This design was run with modified .lib files in place of the original ASAP7 PDK's. Gate delays, capacitances and power were changed (see the excerpt below), so these are not the results of the original ASAP7. The PDK's .lef, .gds and wire RC files are unchanged.

--- config.mk ---
export PLATFORM = asap7
export DESIGN_NAME = mem_write_tracer
export DESIGN_NICKNAME = d
export VERILOG_FILES = /design/src/rtl/mem_write_tracer.sv
export SDC_FILE = /design/constraint.sdc
export NUM_CORES = 1
export LEC_CHECK = 0
export ABC_AREA = 1
export BUFFER_PORTS_ARGS = -buffer_cell BUFx2_ASAP7_75t_R
export CAP_MARGIN = 15
export CORE_ASPECT_RATIO = 0.75
export CORE_UTILIZATION = 50
export CORNER = WC
export DETAILED_ROUTE_END_ITERATION = 8
export PLACE_DENSITY_LB_ADDON = 0.25
export SLEW_MARGIN = 20
export SYNTH_ARGS = -nofsm -noshare
export SYNTH_HDL_FRONTEND = slang
export SYNTH_SLANG_ARGS = --single-unit
export WC_NLDM_LIB_FILES = /design/modified/asap7sc7p5t_AO_RVT_SS_nldm_211120.lib /design/modified/asap7sc7p5t_INVBUF_RVT_SS_nldm_220122.lib /design/modified/asap7sc7p5t_OA_RVT_SS_nldm_211120.lib /design/modified/asap7sc7p5t_SIMPLE_RVT_SS_nldm_211120.lib /design/modified/asap7sc7p5t_SEQ_RVT_SS_nldm_220123.lib
--- constraint.sdc ---
# times in ps, capacitances in fF
create_clock -name clk -period 590 [get_ports clk]
set_input_delay 59 -clock clk [delete_from_list [all_inputs] [get_ports clk]]
set_output_delay 59 -clock clk [all_outputs]
set_load 2 [all_outputs]
--- src/rtl/mem_write_tracer.sv ---
// Snoops the data-memory write port and records {addr, data, cycle stamp} per write in a FWFT trace buffer.
// Stops capture on a halt-address write or a cycle timeout. Optional address window: define TRACE_FILTER_EN.
module mem_write_tracer #(
  parameter int                    ADDR_WIDTH     = 32,
  parameter int                    DATA_WIDTH     = 32,
  parameter int                    DEPTH          = 16,
  parameter int                    CYCLE_WIDTH    = 32,
  parameter logic [ADDR_WIDTH-1:0] HALT_ADDR      = 32'hFFFF_FFFC,
  parameter int                    TIMEOUT_CYCLES = 100000,
  parameter logic [ADDR_WIDTH-1:0] FILTER_LO      = '0,
  parameter logic [ADDR_WIDTH-1:0] FILTER_HI      = '1
) (
  input  logic                     clk,
  input  logic                     reset,
  input  logic                     mem_wen,
  input  logic [ADDR_WIDTH-1:0]    mem_addr,
  input  logic [DATA_WIDTH-1:0]    mem_din,
  input  logic                     trace_rd_en,
  output logic                     trace_valid,
  output logic [ADDR_WIDTH-1:0]    trace_addr,
  output logic [DATA_WIDTH-1:0]    trace_data,
  output logic [CYCLE_WIDTH-1:0]   trace_cycle,
  output logic [$clog2(DEPTH):0]   trace_count,
  output logic                     overflow,
  output logic [15:0]              drop_count,
  output logic                     halted,
  output logic                     timeout,
  output logic [CYCLE_WIDTH-1:0]   cycle_count
);

  localparam int PTR_W = $clog2(DEPTH);
  localparam int CNT_W = PTR_W + 1;
  localparam logic [CNT_W-1:0]       FULL_COUNT   = CNT_W'(DEPTH);
  localparam bit                     TIMEOUT_ON   = (TIMEOUT_CYCLES != 0);
  localparam logic [CYCLE_WIDTH-1:0] TIMEOUT_LAST = CYCLE_WIDTH'(TIMEOUT_CYCLES - 1);

  typedef enum logic [1:0] {
    ST_RUN     = 2'd0,
    ST_HALTED  = 2'd1,
    ST_TIMEOUT = 2'd2
  } state_t;

  typedef struct packed {
    logic [ADDR_WIDTH-1:0]  addr;
    logic [DATA_WIDTH-1:0]  data;
    logic [CYCLE_WIDTH-1:0] cycle;
  } entry_t;

  state_t                 state, state_nxt;
  entry_t                 mem [DEPTH];
  logic [PTR_W-1:0]       wr_ptr, rd_ptr;
  logic [CNT_W-1:0]       count;
  logic [CYCLE_WIDTH-1:0] cyc;

  logic is_halt_addr, eligible, full, push, pop, drop;

  assign is_halt_addr = (mem_addr == HALT_ADDR);

`ifdef TRACE_FILTER_EN
  // The halt write must always reach the buffer, even outside the traced window.
  logic in_window;
  assign in_window = (mem_addr >= FILTER_LO) && (mem_addr <= FILTER_HI);
  assign eligible  = mem_wen && (state == ST_RUN) && (in_window || is_halt_addr);
`else
  logic [2*ADDR_WIDTH-1:0] unused_filter;
  assign unused_filter = {FILTER_LO, FILTER_HI};
  assign eligible      = mem_wen && (state == ST_RUN);
`endif

  assign full = (count == FULL_COUNT);
  assign pop  = trace_rd_en && (count != '0);
  // A pop on the same edge frees the slot, so a full buffer still accepts the write.
  assign push = eligible && (!full || pop);
  assign drop = eligible && full && !pop;

  always_comb begin
    state_nxt = state;
    if (state == ST_RUN) begin
      if (eligible && is_halt_addr)
        state_nxt = ST_HALTED;
      else if (TIMEOUT_ON && (cyc == TIMEOUT_LAST))
        state_nxt = ST_TIMEOUT;
    end
  end

  // NOTE: sequential state uses non-blocking assignments so every register samples pre-edge values.
  always_ff @(posedge clk or posedge reset) begin
    if (reset) begin
      state      <= ST_RUN;
      cyc        <= '0;
      wr_ptr     <= '0;
      rd_ptr     <= '0;
      count      <= '0;
      overflow   <= 1'b0;
      drop_count <= '0;
    end else begin
      state <= state_nxt;
      if (state == ST_RUN)
        cyc <= cyc + 1'b1;
      if (push)
        wr_ptr <= wr_ptr + 1'b1;
      if (pop)
        rd_ptr <= rd_ptr + 1'b1;
      case ({push, pop})
        2'b10:   count <= count + 1'b1;
        2'b01:   count <= count - 1'b1;
        default: count <= count;
      endcase
      if (drop) begin
        overflow <= 1'b1;
        if (drop_count != 16'hFFFF)
          drop_count <= drop_count + 1'b1;
      end
    end
  end

  // NOTE: storage has no reset; only pointers and count define which entries are live.
  always_ff @(posedge clk) begin
    if (push)
      mem[wr_ptr] <= '{addr: mem_addr, data: mem_din, cycle: cyc};
  end

  entry_t head;
  assign head        = mem[rd_ptr];
  assign trace_valid = (count != '0);
  assign trace_addr  = trace_valid ? head.addr  : '0;
  assign trace_data  = trace_valid ? head.data  : '0;
  assign trace_cycle = trace_valid ? head.cycle : '0;
  assign trace_count = count;
  assign halted      = (state == ST_HALTED);
  assign timeout     = (state == ST_TIMEOUT);
  assign cycle_count = cyc;

endmodule

--- asap7_excerpts/config.mk ---
# Excerpt of asap7/config.mk
# A value set with ?= is a default, which the design's own settings replace.
export DONT_USE_CELLS          = *x1p*_ASAP7* *xp*_ASAP7*
export DONT_USE_CELLS          += SDF* ICG*
export PLACE_DENSITY ?= 0.60
export MIN_ROUTING_LAYER       ?= M2
export MIN_CLK_ROUTING_LAYER   ?= M4
export MAX_ROUTING_LAYER       ?= M7
--- asap7_excerpts/tech.lef ---
# Excerpt of asap7/lef/asap7_tech_1x_201209.lef
LAYER M2
  TYPE ROUTING ;
  DIRECTION HORIZONTAL ;
  WIDTH 0.018 ;
  PITCH 0.045 0.036 ;
END M2
LAYER M3
  TYPE ROUTING ;
  DIRECTION VERTICAL ;
  PITCH 0.036 ;
  WIDTH 0.018 ;
END M3
LAYER M4
  TYPE ROUTING ;
  DIRECTION HORIZONTAL ;
  PITCH 0.048 ;
  WIDTH 0.024 ;
END M4
LAYER M5
  TYPE ROUTING ;
  DIRECTION VERTICAL ;
  PITCH 0.048 ;
  WIDTH 0.024 ;
END M5
LAYER M6
  TYPE ROUTING ;
  DIRECTION HORIZONTAL ;
  PITCH 0.064 ;
  WIDTH 0.032 ;
END M6
LAYER M7
  TYPE ROUTING ;
  DIRECTION VERTICAL ;
  PITCH 0.064 ;
  WIDTH 0.032 ;
  TYPE ROUTING ;
  DIRECTION VERTICAL ;
END M7
# Excerpt of asap7/lef/asap7sc7p5t_28_R_1x_220121a.lef
SITE asap7sc7p5t
  CLASS CORE ;
  SIZE 0.054 BY 0.270 ;
END asap7sc7p5t
--- asap7_excerpts/setRC.tcl ---
# Excerpt of asap7/setRC.tcl
# Resistance in kohm and capacitance in fF, per um of wire. Final timing uses extracted values instead.
set_layer_rc -layer M2 -resistance 4.62311E-02 -capacitance 1.84542E-01
set_layer_rc -layer M3 -resistance 3.63251E-02 -capacitance 1.53955E-01
set_layer_rc -layer M4 -resistance 2.03083E-02 -capacitance 1.89434E-01
set_layer_rc -layer M5 -resistance 1.93005E-02 -capacitance 1.71593E-01
set_layer_rc -layer M6 -resistance 1.18619E-02 -capacitance 1.76146E-01
set_layer_rc -layer M7 -resistance 1.25311E-02 -capacitance 1.47030E-01
set_wire_rc -signal -resistance 3.23151E-02 -capacitance 1.73323E-01
set_wire_rc -clock -resistance 5.13971E-02 -capacitance 1.44549E-01
--- asap7_excerpts/modified/cells.lib ---
/* Modified .lib (not the original ASAP7 values) */
/* Excerpt of the modified library that the flow read. It holds, for a selection of cell families,
   the type with the most total area after synthesis (run 1). Some cells of the worst setup path
   after layout (run 1) are included. Some of that path's arcs have their delay table, with only the
   index points near the path's slews and loads. Of an arc's conditions, only those that set its
   delay on the path are kept. Further tables are examples, with their first few index points only.
   Units and nominal conditions, the same in each file, are given once. Other cells, attributes and
   tables are omitted. */
/* /design/modified/asap7sc7p5t_AO_RVT_SS_nldm_211120.lib (modified) */
library (asap7sc7p5t_AO_RVT_SS_nldm_211120) {
  delay_model : table_lookup;
  capacitive_load_unit (1,ff);
  leakage_power_unit : "1pW";
  time_unit : "1ps";
  voltage_unit : "1V";
  input_threshold_pct_fall : 50;
  input_threshold_pct_rise : 50;
  nom_voltage : 0.63;
  output_threshold_pct_fall : 50;
  output_threshold_pct_rise : 50;
  slew_lower_threshold_pct_fall : 10;
  slew_lower_threshold_pct_rise : 10;
  slew_upper_threshold_pct_fall : 90;
  slew_upper_threshold_pct_rise : 90;
  lu_table_template (delay_template_7x7_x1) {
    variable_1 : input_net_transition;
    variable_2 : total_output_net_capacitance;
  }
  power_lut_template (power_template_7x7_x1) {
    variable_1 : input_transition_time;
    variable_2 : total_output_net_capacitance;
  }
  cell (AO21x1_ASAP7_75t_R) {
    area : 0.08748;
    leakage_power () {
      value : 2042.33;
    }
    pin (Y) {
      direction : output;
      function : "(A1 * A2) + (B)";
      max_capacitance : 46.08;
      timing () {
        related_pin : "B";
        timing_sense : positive_unate;
        timing_type : combinational;
        when : "(!A1 * A2)";
        cell_fall (delay_template_7x7_x1) {
          index_1 ("10, 20, 40, 80");
          index_2 ("0.72, 1.44");
          values ( \
            "43.6257, 49.8187", \
            "46.7669, 52.9753", \
            "53.0739, 59.2855", \
            "62.1763, 68.8381" \
          );
        }
      }
      internal_power () {
        related_pin : "B";
        when : "(!A1 * !A2)";
        rise_power (power_template_7x7_x1) {
          index_1 ("5, 10, 20");
          index_2 ("0.72, 1.44");
          values ( \
            "0.0635769, 0.0656625", \
            "0.0617353, 0.0639016", \
            "0.0583493, 0.0602661" \
          );
        }
      }
    }
    pin (A1) {
      direction : input;
      capacitance : 0.663713;
    }
    pin (A2) {
      direction : input;
      capacitance : 0.681445;
    }
    pin (B) {
      direction : input;
      capacitance : 0.682592;
    }
  }
  cell (AOI21x1_ASAP7_75t_R) {
    area : 0.11664;
    pin (Y) {
      direction : output;
      function : "(!A1 * !B) + (!A2 * !B)";
      max_capacitance : 23.04;
      timing () {
        related_pin : "A1";
        timing_sense : negative_unate;
        timing_type : combinational;
        cell_rise (delay_template_7x7_x1) {
          index_1 ("10, 20, 40");
          index_2 ("1.44, 2.88");
          values ( \
            "27.4849, 39.9366", \
            "30.6958, 43.2604", \
            "36.45, 49.629" \
          );
        }
      }
    }
    pin (A1) {
      direction : input;
      capacitance : 1.32799;
    }
    pin (A2) {
      direction : input;
      capacitance : 1.1421;
    }
    pin (B) {
      direction : input;
      capacitance : 1.37559;
    }
  }
}
/* /design/modified/asap7sc7p5t_INVBUF_RVT_SS_nldm_220122.lib (modified) */
library (asap7sc7p5t_INVBUF_RVT_SS_nldm_211120) {
  lu_table_template (delay_template_7x7_x1) {
    variable_1 : input_net_transition;
    variable_2 : total_output_net_capacitance;
  }
  cell (BUFx10_ASAP7_75t_R) {
    area : 0.20412;
    pin (Y) {
      direction : output;
      function : "A";
      max_capacitance : 368.64;
      timing () {
        related_pin : "A";
        timing_sense : positive_unate;
        timing_type : combinational;
        cell_rise (delay_template_7x7_x1) {
          index_1 ("40, 80");
          index_2 ("11.52, 23.04, 46.08");
          values ( \
            "49.9091, 59.0673, 76.2405", \
            "63.1099, 72.4271, 89.5689" \
          );
        }
      }
    }
    pin (A) {
      direction : input;
      capacitance : 1.46063;
    }
  }
  cell (BUFx2_ASAP7_75t_R) {
    area : 0.0729;
    leakage_power () {
      value : 5054.21;
    }
    pin (Y) {
      direction : output;
      function : "A";
      max_capacitance : 92.16;
    }
    pin (A) {
      direction : input;
      capacitance : 0.65845;
    }
  }
  cell (BUFx4_ASAP7_75t_R) {
    area : 0.10206;
    pin (Y) {
      direction : output;
      function : "A";
      max_capacitance : 184.32;
      timing () {
        related_pin : "A";
        timing_sense : positive_unate;
        timing_type : combinational;
        cell_fall (delay_template_7x7_x1) {
          index_1 ("40, 80, 160");
          index_2 ("5.76, 11.52");
          values ( \
            "63.5977, 73.4861", \
            "78.9943, 88.8819", \
            "101.79, 112.415" \
          );
        }
      }
    }
    pin (A) {
      direction : input;
      capacitance : 0.664801;
    }
  }
  cell (CKINVDCx16_ASAP7_75t_R) {
    area : 0.4374;
    pin (Y) {
      direction : output;
      function : "!A";
      max_capacitance : 737.28;
      timing () {
        related_pin : "A";
        timing_sense : negative_unate;
        timing_type : combinational;
        cell_fall (delay_template_7x7_x1) {
          index_1 ("20, 40, 80");
          index_2 ("46.08, 92.16");
          values ( \
            "21.8452, 34.112", \
            "28.1764, 40.7644", \
            "38.4872, 53.8795" \
          );
        }
      }
    }
    pin (A) {
      direction : input;
      capacitance : 10.6512;
    }
  }
  cell (INVx1_ASAP7_75t_R) {
    area : 0.04374;
    leakage_power () {
      value : 1371.89;
    }
    pin (Y) {
      direction : output;
      function : "!A";
      max_capacitance : 46.08;
    }
    pin (A) {
      direction : input;
      capacitance : 0.694519;
    }
  }
}
/* /design/modified/asap7sc7p5t_OA_RVT_SS_nldm_211120.lib (modified) */
library (asap7sc7p5t_OA_RVT_SS_nldm_211120) {
  lu_table_template (delay_template_7x7_x1) {
    variable_1 : input_net_transition;
    variable_2 : total_output_net_capacitance;
  }
  power_lut_template (power_template_7x7_x1) {
    variable_1 : input_transition_time;
    variable_2 : total_output_net_capacitance;
  }
  cell (OAI21x1_ASAP7_75t_R) {
    area : 0.11664;
    leakage_power () {
      value : 4983.04;
    }
    pin (Y) {
      direction : output;
      function : "(!A1 * !A2) + (!B)";
      max_capacitance : 46.08;
      timing () {
        related_pin : "A1";
        timing_sense : negative_unate;
        timing_type : combinational;
        cell_fall (delay_template_7x7_x1) {
          index_1 ("40, 80");
          index_2 ("0.72, 1.44");
          values ( \
            "18.2979, 22.5312", \
            "23.477, 28.978" \
          );
        }
      }
      internal_power () {
        related_pin : "B";
        when : "(!A1 * A2)";
        rise_power (power_template_7x7_x1) {
          index_1 ("5, 10");
          index_2 ("0.72, 1.44");
          values ( \
            "0.372248, 0.376905", \
            "0.365631, 0.370278" \
          );
        }
      }
    }
    pin (A1) {
      direction : input;
      capacitance : 1.07965;
    }
    pin (A2) {
      direction : input;
      capacitance : 0.918085;
    }
    pin (B) {
      direction : input;
      capacitance : 1.22594;
    }
  }
}
/* /design/modified/asap7sc7p5t_SIMPLE_RVT_SS_nldm_211120.lib (modified) */
library (asap7sc7p5t_SIMPLE_RVT_SS_nldm_211120) {
  lu_table_template (delay_template_7x7_x1) {
    variable_1 : input_net_transition;
    variable_2 : total_output_net_capacitance;
  }
  cell (AND3x1_ASAP7_75t_R) {
    area : 0.08748;
    leakage_power () {
      value : 2005.37;
    }
    pin (Y) {
      direction : output;
      function : "(A * B * C)";
      max_capacitance : 46.08;
      timing () {
        related_pin : "A";
        timing_sense : positive_unate;
        timing_type : combinational;
        cell_rise (delay_template_7x7_x1) {
          index_1 ("5, 10");
          index_2 ("0.72, 1.44");
          values ( \
            "30.4212, 35.9553", \
            "31.5695, 37.071" \
          );
        }
      }
    }
    pin (A) {
      direction : input;
      capacitance : 0.587075;
    }
    pin (B) {
      direction : input;
      capacitance : 0.546912;
    }
    pin (C) {
      direction : input;
      capacitance : 0.546067;
    }
  }
  cell (FAx1_ASAP7_75t_R) {
    area : 0.20412;
    leakage_power () {
      value : 3621.33;
    }
    pin (CON) {
      direction : output;
      function : "(!A * !B) + (!A * !CI) + (!B * !CI)";
      max_capacitance : 46.08;
      timing () {
        related_pin : "A";
        timing_sense : negative_unate;
        timing_type : combinational;
        cell_rise (delay_template_7x7_x1) {
          index_1 ("5, 10");
          index_2 ("0.72, 1.44");
          values ( \
            "23.2193, 30.6474", \
            "24.5756, 32.0264" \
          );
        }
      }
    }
    pin (SN) {
      direction : output;
      function : "(A * B * !CI) + (A * !B * CI) + (!A * B * CI) + (!A * !B * !CI)";
      max_capacitance : 46.08;
    }
    pin (A) {
      direction : input;
      capacitance : 2.03452;
    }
    pin (B) {
      direction : input;
      capacitance : 2.22612;
    }
    pin (CI) {
      direction : input;
      capacitance : 1.68928;
    }
  }
  cell (NAND2x1_ASAP7_75t_R) {
    area : 0.08748;
    leakage_power () {
      value : 1274.88;
    }
    pin (Y) {
      direction : output;
      function : "(!A) + (!B)";
      max_capacitance : 46.08;
      timing () {
        related_pin : "A";
        timing_sense : negative_unate;
        timing_type : combinational;
        cell_rise (delay_template_7x7_x1) {
          index_1 ("5, 10");
          index_2 ("0.72, 1.44, 2.88");
          values ( \
            "20.2289, 26.6432, 39.2016", \
            "22.4509, 28.9203, 41.5308" \
          );
        }
      }
    }
    pin (A) {
      direction : input;
      capacitance : 1.17462;
    }
    pin (B) {
      direction : input;
      capacitance : 1.17404;
    }
  }
  cell (NOR2x1_ASAP7_75t_R) {
    area : 0.08748;
    leakage_power () {
      value : 2407.5;
    }
    pin (Y) {
      direction : output;
      function : "(!A * !B)";
      max_capacitance : 46.08;
      timing () {
        related_pin : "A";
        timing_sense : negative_unate;
        timing_type : combinational;
        cell_rise (delay_template_7x7_x1) {
          index_1 ("5, 10, 20");
          index_2 ("0.72, 1.44, 2.88");
          values ( \
            "14.7814, 19.7105, 29.4611", \
            "16.5114, 21.4771, 31.2678", \
            "19.5063, 24.5091, 34.3594" \
          );
        }
      }
    }
    pin (A) {
      direction : input;
      capacitance : 1.15645;
    }
    pin (B) {
      direction : input;
      capacitance : 1.17545;
    }
  }
  cell (OR2x2_ASAP7_75t_R) {
    area : 0.08748;
    leakage_power () {
      value : 3505.99;
    }
    pin (Y) {
      direction : output;
      function : "(A) + (B)";
      max_capacitance : 92.16;
      timing () {
        related_pin : "A";
        timing_sense : positive_unate;
        timing_type : combinational;
        cell_rise (delay_template_7x7_x1) {
          index_1 ("5, 10");
          index_2 ("1.44, 2.88");
          values ( \
            "33.1309, 39.87", \
            "35.5225, 42.2553" \
          );
        }
      }
    }
    pin (A) {
      direction : input;
      capacitance : 0.548719;
    }
    pin (B) {
      direction : input;
      capacitance : 0.564712;
    }
  }
  cell (TIEHIx1_ASAP7_75t_R) {
    area : 0.04374;
    leakage_power () {
      value : 1.51222;
    }
    pin (H) {
      direction : output;
      function : "1";
    }
  }
  cell (XOR2x2_ASAP7_75t_R) {
    area : 0.16038;
    leakage_power () {
      value : 5760.18;
    }
    pin (Y) {
      direction : output;
      function : "(A * !B) + (!A * B)";
      max_capacitance : 92.16;
      timing () {
        related_pin : "A";
        timing_sense : positive_unate;
        timing_type : combinational;
        when : "!B";
        cell_rise (delay_template_7x7_x1) {
          index_1 ("5, 10, 20");
          index_2 ("1.44, 2.88, 5.76");
          values ( \
            "36.9321, 43.7584, 55.5202", \
            "38.5606, 45.3723, 57.1257", \
            "41.3659, 48.1774, 59.9119" \
          );
        }
      }
    }
    pin (A) {
      direction : input;
      capacitance : 1.26241;
    }
    pin (B) {
      direction : input;
      capacitance : 1.34272;
    }
  }
}
/* /design/modified/asap7sc7p5t_SEQ_RVT_SS_nldm_220123.lib (modified) */
library (asap7sc7p5t_SEQ_RVT_SS_nldm_220123) {
  lu_table_template (delay_template_7x7) {
    variable_1 : input_net_transition;
    variable_2 : total_output_net_capacitance;
  }
  power_lut_template (passive_power_template_7x1) {
    variable_1 : input_transition_time;
  }
  cell (DFFASRHQNx1_ASAP7_75t_R) {
    area : 0.37908;
    pin (QN) {
      direction : output;
      function : "IQN";
      max_capacitance : 46.08;
      timing () {
        related_pin : "CLK";
        timing_sense : non_unate;
        timing_type : rising_edge;
        cell_rise (delay_template_7x7) {
          index_1 ("20, 40");
          index_2 ("0.72, 1.44, 2.88");
          values ( \
            "83.4005, 91.7984, 105.683", \
            "90.5513, 98.928, 112.81" \
          );
        }
      }
    }
    pin (CLK) {
      direction : input;
      capacitance : 0.611915;
    }
    pin (D) {
      direction : input;
      capacitance : 0.744214;
    }
    pin (RESETN) {
      direction : input;
      capacitance : 0.992675;
    }
    pin (SETN) {
      direction : input;
      capacitance : 1.44724;
    }
    ff (IQN,IQNN) {
      clear : "!SETN";
      clocked_on : "CLK";
      next_state : "!D";
      preset : "!RESETN";
    }
  }
  cell (DFFHQNx1_ASAP7_75t_R) {
    area : 0.2916;
    leakage_power () {
      value : 5257.56;
    }
    pin (QN) {
      direction : output;
      function : "IQN";
      max_capacitance : 46.08;
    }
    pin (CLK) {
      direction : input;
      capacitance : 0.62976;
      internal_power () {
        when : "(!D * !QN)";
        fall_power (passive_power_template_7x1) {
          index_1 ("5, 10, 20");
          values ( \
            "0.365555, 0.363851, 0.360533" \
          );
        }
      }
    }
    pin (D) {
      direction : input;
      capacitance : 0.739864;
    }
    ff (IQN,IQNN) {
      clocked_on : "CLK";
      next_state : "!D";
    }
  }
}
The following results are with the modified .lib, not the original.
# Word level (Yosys, flattened, before mapping)
# Memory sizes are Yosys's and may differ from the RTL's.
# Index checks and enable logic that the tools add are counted.
# totals
latch_bits,0
inputBits,68
ramBits,1536
mem_count,1
reg_bits,64
output_inout_bits,153
romBits,0
# classes
n_eq_ne,8
bitwise_logic,0
shifts,0
n_div,0
add_sub_neg,6
mux,8
magnitude_cmp,0
n_reduce_logical,15
multipliers,0
# memory_table
name,words,width,read_ports,rd_ports_with_merged_regs,write_ports,line,source
mem,16,96,1,0,1,50,entry_t mem [DEPTH];
# ops
operator,count
$mux 32,3
$add 32x1->32 const B,1
$eq 32x17->1 const B,1
$eq 32x32->1 const B,1
$add 16x1->16 const B,1
$ne 16x16->1 const B,1
$pmux 5 s2,1
$add 4x1->4 const B,2
$logic_and 1x1->1,6
$add 5x1->5 const B,1
$eq 5x5->1 const B,1
$reduce_bool 5->1,1
$sub 5x1->5 const B,1
$eq 2x1->1 const B,2
$eq 2x2->1 const B,2
$mux 2,2
$reduce_and 2->1,2
$reduce_bool 2->1,2
$logic_not 1->1,2
$logic_not 2->1,1
$mux 1,2
$logic_or 1x1->1,1

# Longest topological paths before layout
# Gate-level depths: netlist (run 1).
# depth
word_depth,6
ltp_mapped,13
depth_no_buf,12

# Least setup slack after synthesis (run 1)
# No wires, ideal clock.
# synth_path
kind,register -> register
startpoint,register count[2] (netlist: trace_count[2])
endpoint,register count[3] (netlist: trace_count[3])
path_slack_ps,7.1
t_arrival_ps,546.3
path_stages_with_launch,14
required_ps,553.4
cell_sequence,DFFASRHQNx1 AND2x4 AND3x1 AND2x2 INVx2 AND3x1 BUFx2 FAx1 INVx1 FAx1 INVx1 AO21x1 OA21x2 XOR2x2
# synth_between
elab_chain_cells,6
# synth_lines
element,line,source
start: declaration,52,logic [CNT_W-1:0] count;
start signal: assignment,105,2'b10: count <= count + 1'b1;
start signal: assignment,106,2'b01: count <= count - 1'b1;
start signal: assignment,107,default: count <= count;
$eq 5x5->1 or $reduce_bool 5->1 (tied branches),"70, 71",
$logic_not 1->1 or $logic_and 1x1->1 (tied branches),"73, 71",
$logic_or 1x1->1,73,assign push = eligible && (!full || pop);
$logic_and 1x1->1,73,
$eq 2x1->1 or $eq 2x2->1 (tied branches),104,"case ({push, pop})"
$pmux 5 s2 or $reduce_bool 2->1 (tied branches),--,
# Parallel ways exist; a longest one is shown, timed or not.
# A chain may end at the register's enable or synchronous reset.

# Worst setup path in the final report (run 1)
# layout_path
startpoint,register rd_ptr[1]
endpoint,output trace_cycle[24]
# layout_between
elab_chain_cells,2
# layout_lines
element,line,source
start: declaration,51,"logic [PTR_W-1:0] wr_ptr, rd_ptr;"
start signal: assignment,103,rd_ptr <= rd_ptr + 1'b1;
$mem_v2 16x96,--,
$mux 32,128,assign trace_cycle = trace_valid ? head.cycle : '0;
end: declaration,22,"output logic [CYCLE_WIDTH-1:0] trace_cycle,"
# No other way between the ends.

# Cells and area after synthesis (run 1), for the excerpt's cell types
# synth_cells_by_type
cell,count,total_area_um2
DFFHQNx1,1536,447.898
AO21x1,2972,259.991
OAI21x1,797,92.962
NOR2x1,800,69.984
BUFx2,561,40.897
DFFASRHQNx1,64,24.261
AOI21x1,200,23.328
INVx1,346,15.134
AND3x1,150,13.122
XOR2x2,37,5.934
NAND2x1,5,0.437
FAx1,2,0.408
BUFx4,3,0.306
BUFx10,1,0.204
OR2x2,1,0.087
TIEHIx1,1,0.044
other types (21),987,108.329
all cells,8463,1103.327

# Worst setup path after layout (run 1), arc by arc
# With extracted wires. A load is pins plus wire; the timer also models wire resistance, so a delay can differ from the table's value at that load.
# layout_path_start
kind,register -> output
launch_clock_arrival_ps,167.5
# layout_arcs
cell,pins,edges,wire_delay_in_ps,input_transition_ps,output_load_fF,cell_delay_ps
DFFASRHQNx1,CLK->QN,rise->rise,0.0,30.8,2.24,103.3
BUFx10,A->Y,rise->rise,0.2,55.3,21.21,62.0
CKINVDCx16,A->Y,rise->fall,1.7,46.6,90.14,27.9
BUFx4,A->Y,fall->fall,39.3,135.0,9.89,101.6
AO21x1,B->Y,fall->fall,1.9,48.3,0.75,55.2
AO21x1,B->Y,fall->fall,0.1,21.4,0.78,47.8
AO21x1,A1->Y,fall->fall,0.1,22.1,1.67,54.1
AOI21x1,A1->Y,fall->rise,0.2,36.0,1.55,36.3
OAI21x1,A1->Y,rise->fall,0.2,68.8,1.34,26.4
INVx1,A->Y,fall->rise,0.2,38.7,0.80,17.7
BUFx2,A->Y,rise->rise,0.1,20.0,2.22,35.9
# layout_capture
t_arrival_ps,779.5
required_ps,531.0
path_slack_ps,-248.5

The following results are with the modified .lib, not the original.
==> results of run 1 <==
## what timing repair did
item,CTS,global route
hold buffers,195,0
endpoints found under the hold margin,970,0
cloned,20,18
setup endpoints to repair,1042,938
pin swaps,73,101
setup buffers,5,5
## layout by cell type (no fill, tap or decap), types with 100 or more instances in the layout
| cell | n |
|---|---|
| OA21x2 | 100 |
| AOI21x1 | 200 |
| NOR2x1 | 800 |
| AO21x2 | 400 |
| INVx1 | 340 |
| OAI21x1 | 797 |
| BUFx2 | 587 |
| BUFx3 | 136 |
| AO21x1 | 2972 |
| AND3x1 | 149 |
| BUFx6f | 166 |
| DFFHQNx1 | 1536 |
## registers in the layout, summed over array words and instances, names as in the netlist
register / flops
cycle_count: 32
wr_ptr: 4
mem: 1536
rd_ptr: 4
overflow: 1
trace_count: 5
state: 2
drop_count: 16
## area by class of cell
type / instances / share of cell area
Clock buffer: 109 / 0.0308
Clock inverter: 34 / 0.00326
Inverter: 359 / 0.0143
Multi-Input combinational cell: 5624 / 0.448
Sequential cell: 1600 / 0.394
Tap cell: 452 / 0.0110
Tie cell: 64 / 0.00234
Timing Repair Buffer: 1039 / 0.0962
## kinds of logic (layout without fill, tap and decap cells)
kind of cell             Yosys count  in the layout  synth area share
adder cells (fa/ha/maj)            2              2          0.000370
AND/OR/NAND/NOR                 1114           1114            0.0922
flip-flops                      1600           1600             0.428
buffers and inverters           1238           1541            0.0865
AO/OA/AOI/OAI                   4470           4470             0.387
other                              1             64         0.0000396
XOR/XNOR                          38             38           0.00552
## power breakdown
part | internal [mW] | switching, mW
Clock | 0.873 | 1.14
Combinational | 1.65 | 2.41
Sequential | 2.01 | 0.00773
## synthesized netlist by cell type (75+ instances only)
master	n	area (um^2)
BUFx6f	82	12.0
AOI21x1	200	23.3
AND3x1	150	13.1
AND2x2	75	6.56
DFFHQNx1	1536	448
AO21x2	400	40.8
OAI21x1	797	93.0
BUFx2	561	40.9
AO21x1	2972	260
NOR2x1	800	70.0
BUFx3	152	13.3
INVx1	346	15.1
OA21x2	100	10.2
## metrics by stage
stage / hold slack [ps] / area, um^2 / cells / utilization
2_1_floorplan: 90.0 / 1110 / 8526 / -
3_3_place_gp: 95.9 / 1120 / 8893 / 0.512
3_5_place_dp: 97.4 / 1120 / 8893 / 0.512
4_1_cts: 5.58 / 1190 / 9256 / 0.542
5_1_grt: 16.4 / 1200 / 9281 / 0.545
6_report: 27.1 / 1200 / 9281 / 0.545
## layer usage
metal  routed length (um)  up-vias  share of wire  track usage
M7                      4        -        0.00014     0.000162
M6                      0        2              0            0
M5                    389        2          0.013       0.0139
M4                   3900      372           0.13       0.0372
M3                  13300     5973           0.46        0.268
M2                  11300    45000           0.39        0.360
M1                      -    29400              -            -
## worst paths after layout
check	start	end	slack, ps	cells after the start
worst max-delay path	rd_ptr[1]	trace_cycle[24]	-249	10
worst min-delay path	mem_addr[16]	mem[7][80]	27	5
worst max register to register	trace_count[2]	mem[2][57]	-44	9
worst min register to register	drop_count[15]	drop_count[15]	96	1
max in group asynchronous	reset	rd_ptr[1]	479	6
min in group asynchronous	reset	cycle_count[16]	36	6
## critical path, stage by stage (launching register included)
cell         delay, ps
DFFASRHQNx1        103
BUFx10              62
CKINVDCx16          28
BUFx4              102
AO21x1              55
AO21x1              48
AO21x1              54
AOI21x1             36
OAI21x1             26
INVx1               18
BUFx2               36
==> flow_summary.toml, run 1 <==
[status]
status = "complete, but fails checks"
failed_checks = "negative setup slack"

[routing]
ant_nets = 0
vias = 80800
wire_per_inst_um = 3.12
dr.pass1.iters = 6
drt-initial-drc-count = 1870
via_per_inst = 8.70
drc = 0
wirelength_mm = 28.9

[sta]
hold_viol_final = 0
max_freq_ghz = 1.19
worstMarginPinSlew_ps = 237
grt_setup_unrepaired = "yes"
slew_viol_final = 0
fin_crit_ps = 839
setup_violations = 764
clock_skew_ps = 19.9
finalWorstSetupSlack_ps = -249
finalSetupTns_ps = -31890
relSlewSlack = 0.261
period_share = 1.42

[final_layout]
multi_input_area_um2 = 536
drive_gt1_frac = 0.212
regArea_um2 = 472
final_nets = 8836
area_growth_pct = 8.48
fillCellCount = 10600
n_antenna_cell = 0

[floorplan]
start_util = 0.502
die_area_mm2 = 0.00240
fp-row-count = 150
ios = 221
die_w_um = 56.2
die_y_um = 42.7
core_mm2 = 0.00220

[yosys]
syn_area_mm2 = 0.00110
synth_ff_type = "DFFHQNx1"
synth.avg_cell_area_um2 = 0.130
netlist_instances = 8463
ys_seq_area_frac = 0.428
synth.distinct_cells = 37
yosys_register_bits = 1600
synth_warnings = 1
synthArstFlopShare = 0.0400

[pwr]
total_power_mw = 8.12
p_leak_nw = 29400
p_per_area_mw_per_mm2 = 6790
peakVddDrop_v = 0.00570

[setup_path]
critPathCaptureType = "output pin"
critical_path_class = "reg2out"
cp-start-kind = "flop"
arrival_ps = 780
worstPathRequired_ps = 531
crit_fanout = 49

[cts]
cts.htree.levels = 3
cts_made_buffers = 78
cts_tree = "built"
cts_sinks = 1600
root_buffer = "BUFx16f"
clk_latency_ps = 169
path_clk_slew_ps = 47
clockBufferDepth = 3

[global_routing]
grt_first_pass_wirelength_mm = 42.2
grt_use_total = 0.139
grt_pass1_vias = 70500
grt_overflow_total = 0
grt_max_degree = 87

[job]
maxCapViolations = 0

[placement]
gp_congestion = 0.581
pre_cts_ws_ps = -54.6
hpwl_mm = 18.1
portBuffers = 220

[hold_path]
hp-class = "in2reg"
Power figures use the tool's default switching activity.
==> run 2: changes to the inputs <==
==> constraint.sdc (replaced) <==
# times in ps, capacitances in fF
create_clock -name clk -period 590 [get_ports clk]
set_input_delay 147.5 -clock clk [delete_from_list [all_inputs] [get_ports clk]]
set_output_delay 147.5 -clock clk [all_outputs]
set_load 2 [all_outputs]
The following results are with the modified .lib, not the original.
==> run 2 against run 1 <==
The run ends with max-slew violations, negative setup slack unresolved. Core utilization down 0.95 points. Sequential power about the same. Via count down 2.1%. Global-route usage is 0.58 points lower. Flip-flop and latch count unchanged. Cell count shrank 3.2%. Register-to-register slack worse by 3 ps. Total power fell by 1.7%. Critical path type unchanged.
==> flow_summary.toml, run 2 (synthesis gave the netlist of run 1 again) <==
[cts]
cts_sinks = 1600
clk_latency_ps = 175
path_clk_slew_ps = 30
cts_tree = "built"
clockBufferDepth = 3
root_buffer = "BUFx16f"
cts_made_buffers = 80
cts.htree.levels = 3

[final_layout]
area_growth_pct = 6.59
n_antenna_cell = 0
largest_reg_flops = 1536
fillCellCount = 10900
final_common_cell = "AO21x1"
largest_register = "mem"
regArea_um2 = 472
final_nets = 8540
drive_gt1_frac = 0.186
final_cell_mix = "AO21x1 (2972), DFFHQNx1 (1536), NOR2x1 (798)"
finalNonFillerCells = 8984
multi_input_area_um2 = 536

[floorplan]
die_area_mm2 = 0.00240
ios = 221
die_w_um = 56.2
die_y_um = 42.7
core_mm2 = 0.00220
fp-row-count = 150
start_util = 0.502

[job]
maxCapViolations = 0

[sta]
slew_viol_final = 91
clock_skew_ps = 22.9
fin_crit_ps = 923
finalSetupTns_ps = -36013
relSlewSlack = -0.522
grt_setup_unrepaired = "yes"
finalWorstSetupSlack_ps = -333
holdWs_ps = 38.6
max_freq_ghz = 1.08
worstMarginPinSlew_ps = 487
hold_viol_final = 0
setup_violations = 583
period_share = 1.56

[placement]
gp_congestion = 0.572
hpwl_mm = 17.5
portBuffers = 220
placed_cells_incl_taps = 8819

[routing]
ant_nets = 0
wire_per_inst_um = 3.09
drt-initial-drc-count = 1764
wirelength_mm = 27.8
drc = 0
dr.pass1.iters = 4
vias = 79100
via_per_inst = 8.80

[pwr]
p_per_area_mw_per_mm2 = 6790
peakVddDrop_v = 0.00482
p_leak_nw = 28800

[global_routing]
grt_use_total = 0.133
grt_pass1_vias = 69500
grt_overflow_total = 0
grt_max_degree = 132
grt_first_pass_wirelength_mm = 40.8

[setup_path]
crit_fanout = 23
critPathCaptureType = "output pin"
worstPathRequired_ps = 443
cp-start-kind = "flop"
arrival_ps = 776
critical_path_class = "reg2out"

[status]
status = "complete, but fails checks"
failed_checks = "max-slew violations, negative setup slack"

[hold_path]
hp-class = "in2async"
-- run 2: cell types whose count changed in the layout (fill, tap and decap cells not counted), moves of 4 or more --
cell     before  now
BUFx4f       36   32
BUFx6f      166  140
BUFx8         7    2
INVx2         3   14
BUFx5        31   17
BUFx12f      47   32
BUFx10       20   36
BUFx2       587  384
BUFx16f      28    8
BUFx3       136   74
BUFx24       88  113
INVx1       340  329
-- run 2: power breakdown --
part           total, mW  switching, mW  internal (mW)
Combinational       3.89           2.34           1.53
Clock               2.06           1.16          0.905
Sequential          2.03        0.00855           2.01
-- run 2: stage by stage --
stage | utilization | power (mW) | setup slack, ps | cell area [um^2]
after detailed placement | 0.511 | 5.83 | -139 | 1120
final | 0.536 | 7.98 | -333 | 1180
after CTS | 0.533 | 7.90 | -332 | 1170
after global placement | 0.511 | 5.82 | -136 | 1120
after floorplan | - | 5.07 | -35.0 | 1110
after global routing | 0.536 | 8.22 | -355 | 1180
-- run 2: critical path, stage by stage, from the launching register on --
cell,delay [ps]
DFFASRHQNx1,110
BUFx10,67
BUFx6f,53
BUFx6f,68
AO21x1,59
AO21x1,47
AO21x1,55
AOI21x1,33
OAI21x1,27
INVx1,16
BUFx2,35
-- run 2: per-layer routing --
metal  wire, um  vias up  share of wire  global-route usage
M1            -    28800              -                   -
M2        11100    44400           0.40               0.346
M3        13000     5498           0.47               0.260
M4         3360      347           0.12              0.0285
M5          425        4          0.015              0.0144
M6            3        0        0.00011                   0
M7            0        -              0                   0
-- run 2: layout make-up --
cell class | instances | area share
Tap cell | 452 | 0.0112
Timing Repair Buffer | 740 | 0.0781
Tie cell | 64 | 0.00238
Clock inverter | 41 | 0.00446
Timing Repair inverter | 1 | 0.000186
Sequential cell | 1600 | 0.401
Inverter | 359 | 0.0146
Multi-Input combinational cell | 5624 | 0.456
Clock buffer | 103 | 0.0320
-- run 2: path summary, 6_finish.rpt --
| check | start | end | slack (ps) | depth (start not counted) |
|---|---|---|---|---|
| worst max-delay path | rd_ptr[0] | trace_addr[11] | -333 | 10 |
| worst min-delay path | reset | trace_count[2] | 39 | 3 |
| worst max register to register | trace_count[2] | mem[4][87] | -48 | 9 |
| worst min register to register | drop_count[15] | drop_count[15] | 97 | 1 |
| max in group asynchronous | reset | cycle_count[10] | 375 | 4 |
| min in group clk | mem_din[31] | mem[4][63] | 51 | 2 |
-- run 2: timing repair --
item | 4_1_cts | 5_1_grt
hold buffers | 1 | 0
setup endpoints to repair | 232 | 858
setup buffers | 1 | 2
cloned | 2 | 13
endpoints found under the hold margin | 23 | 0
pin swaps | 24 | 22
resized for setup | 117 | 74
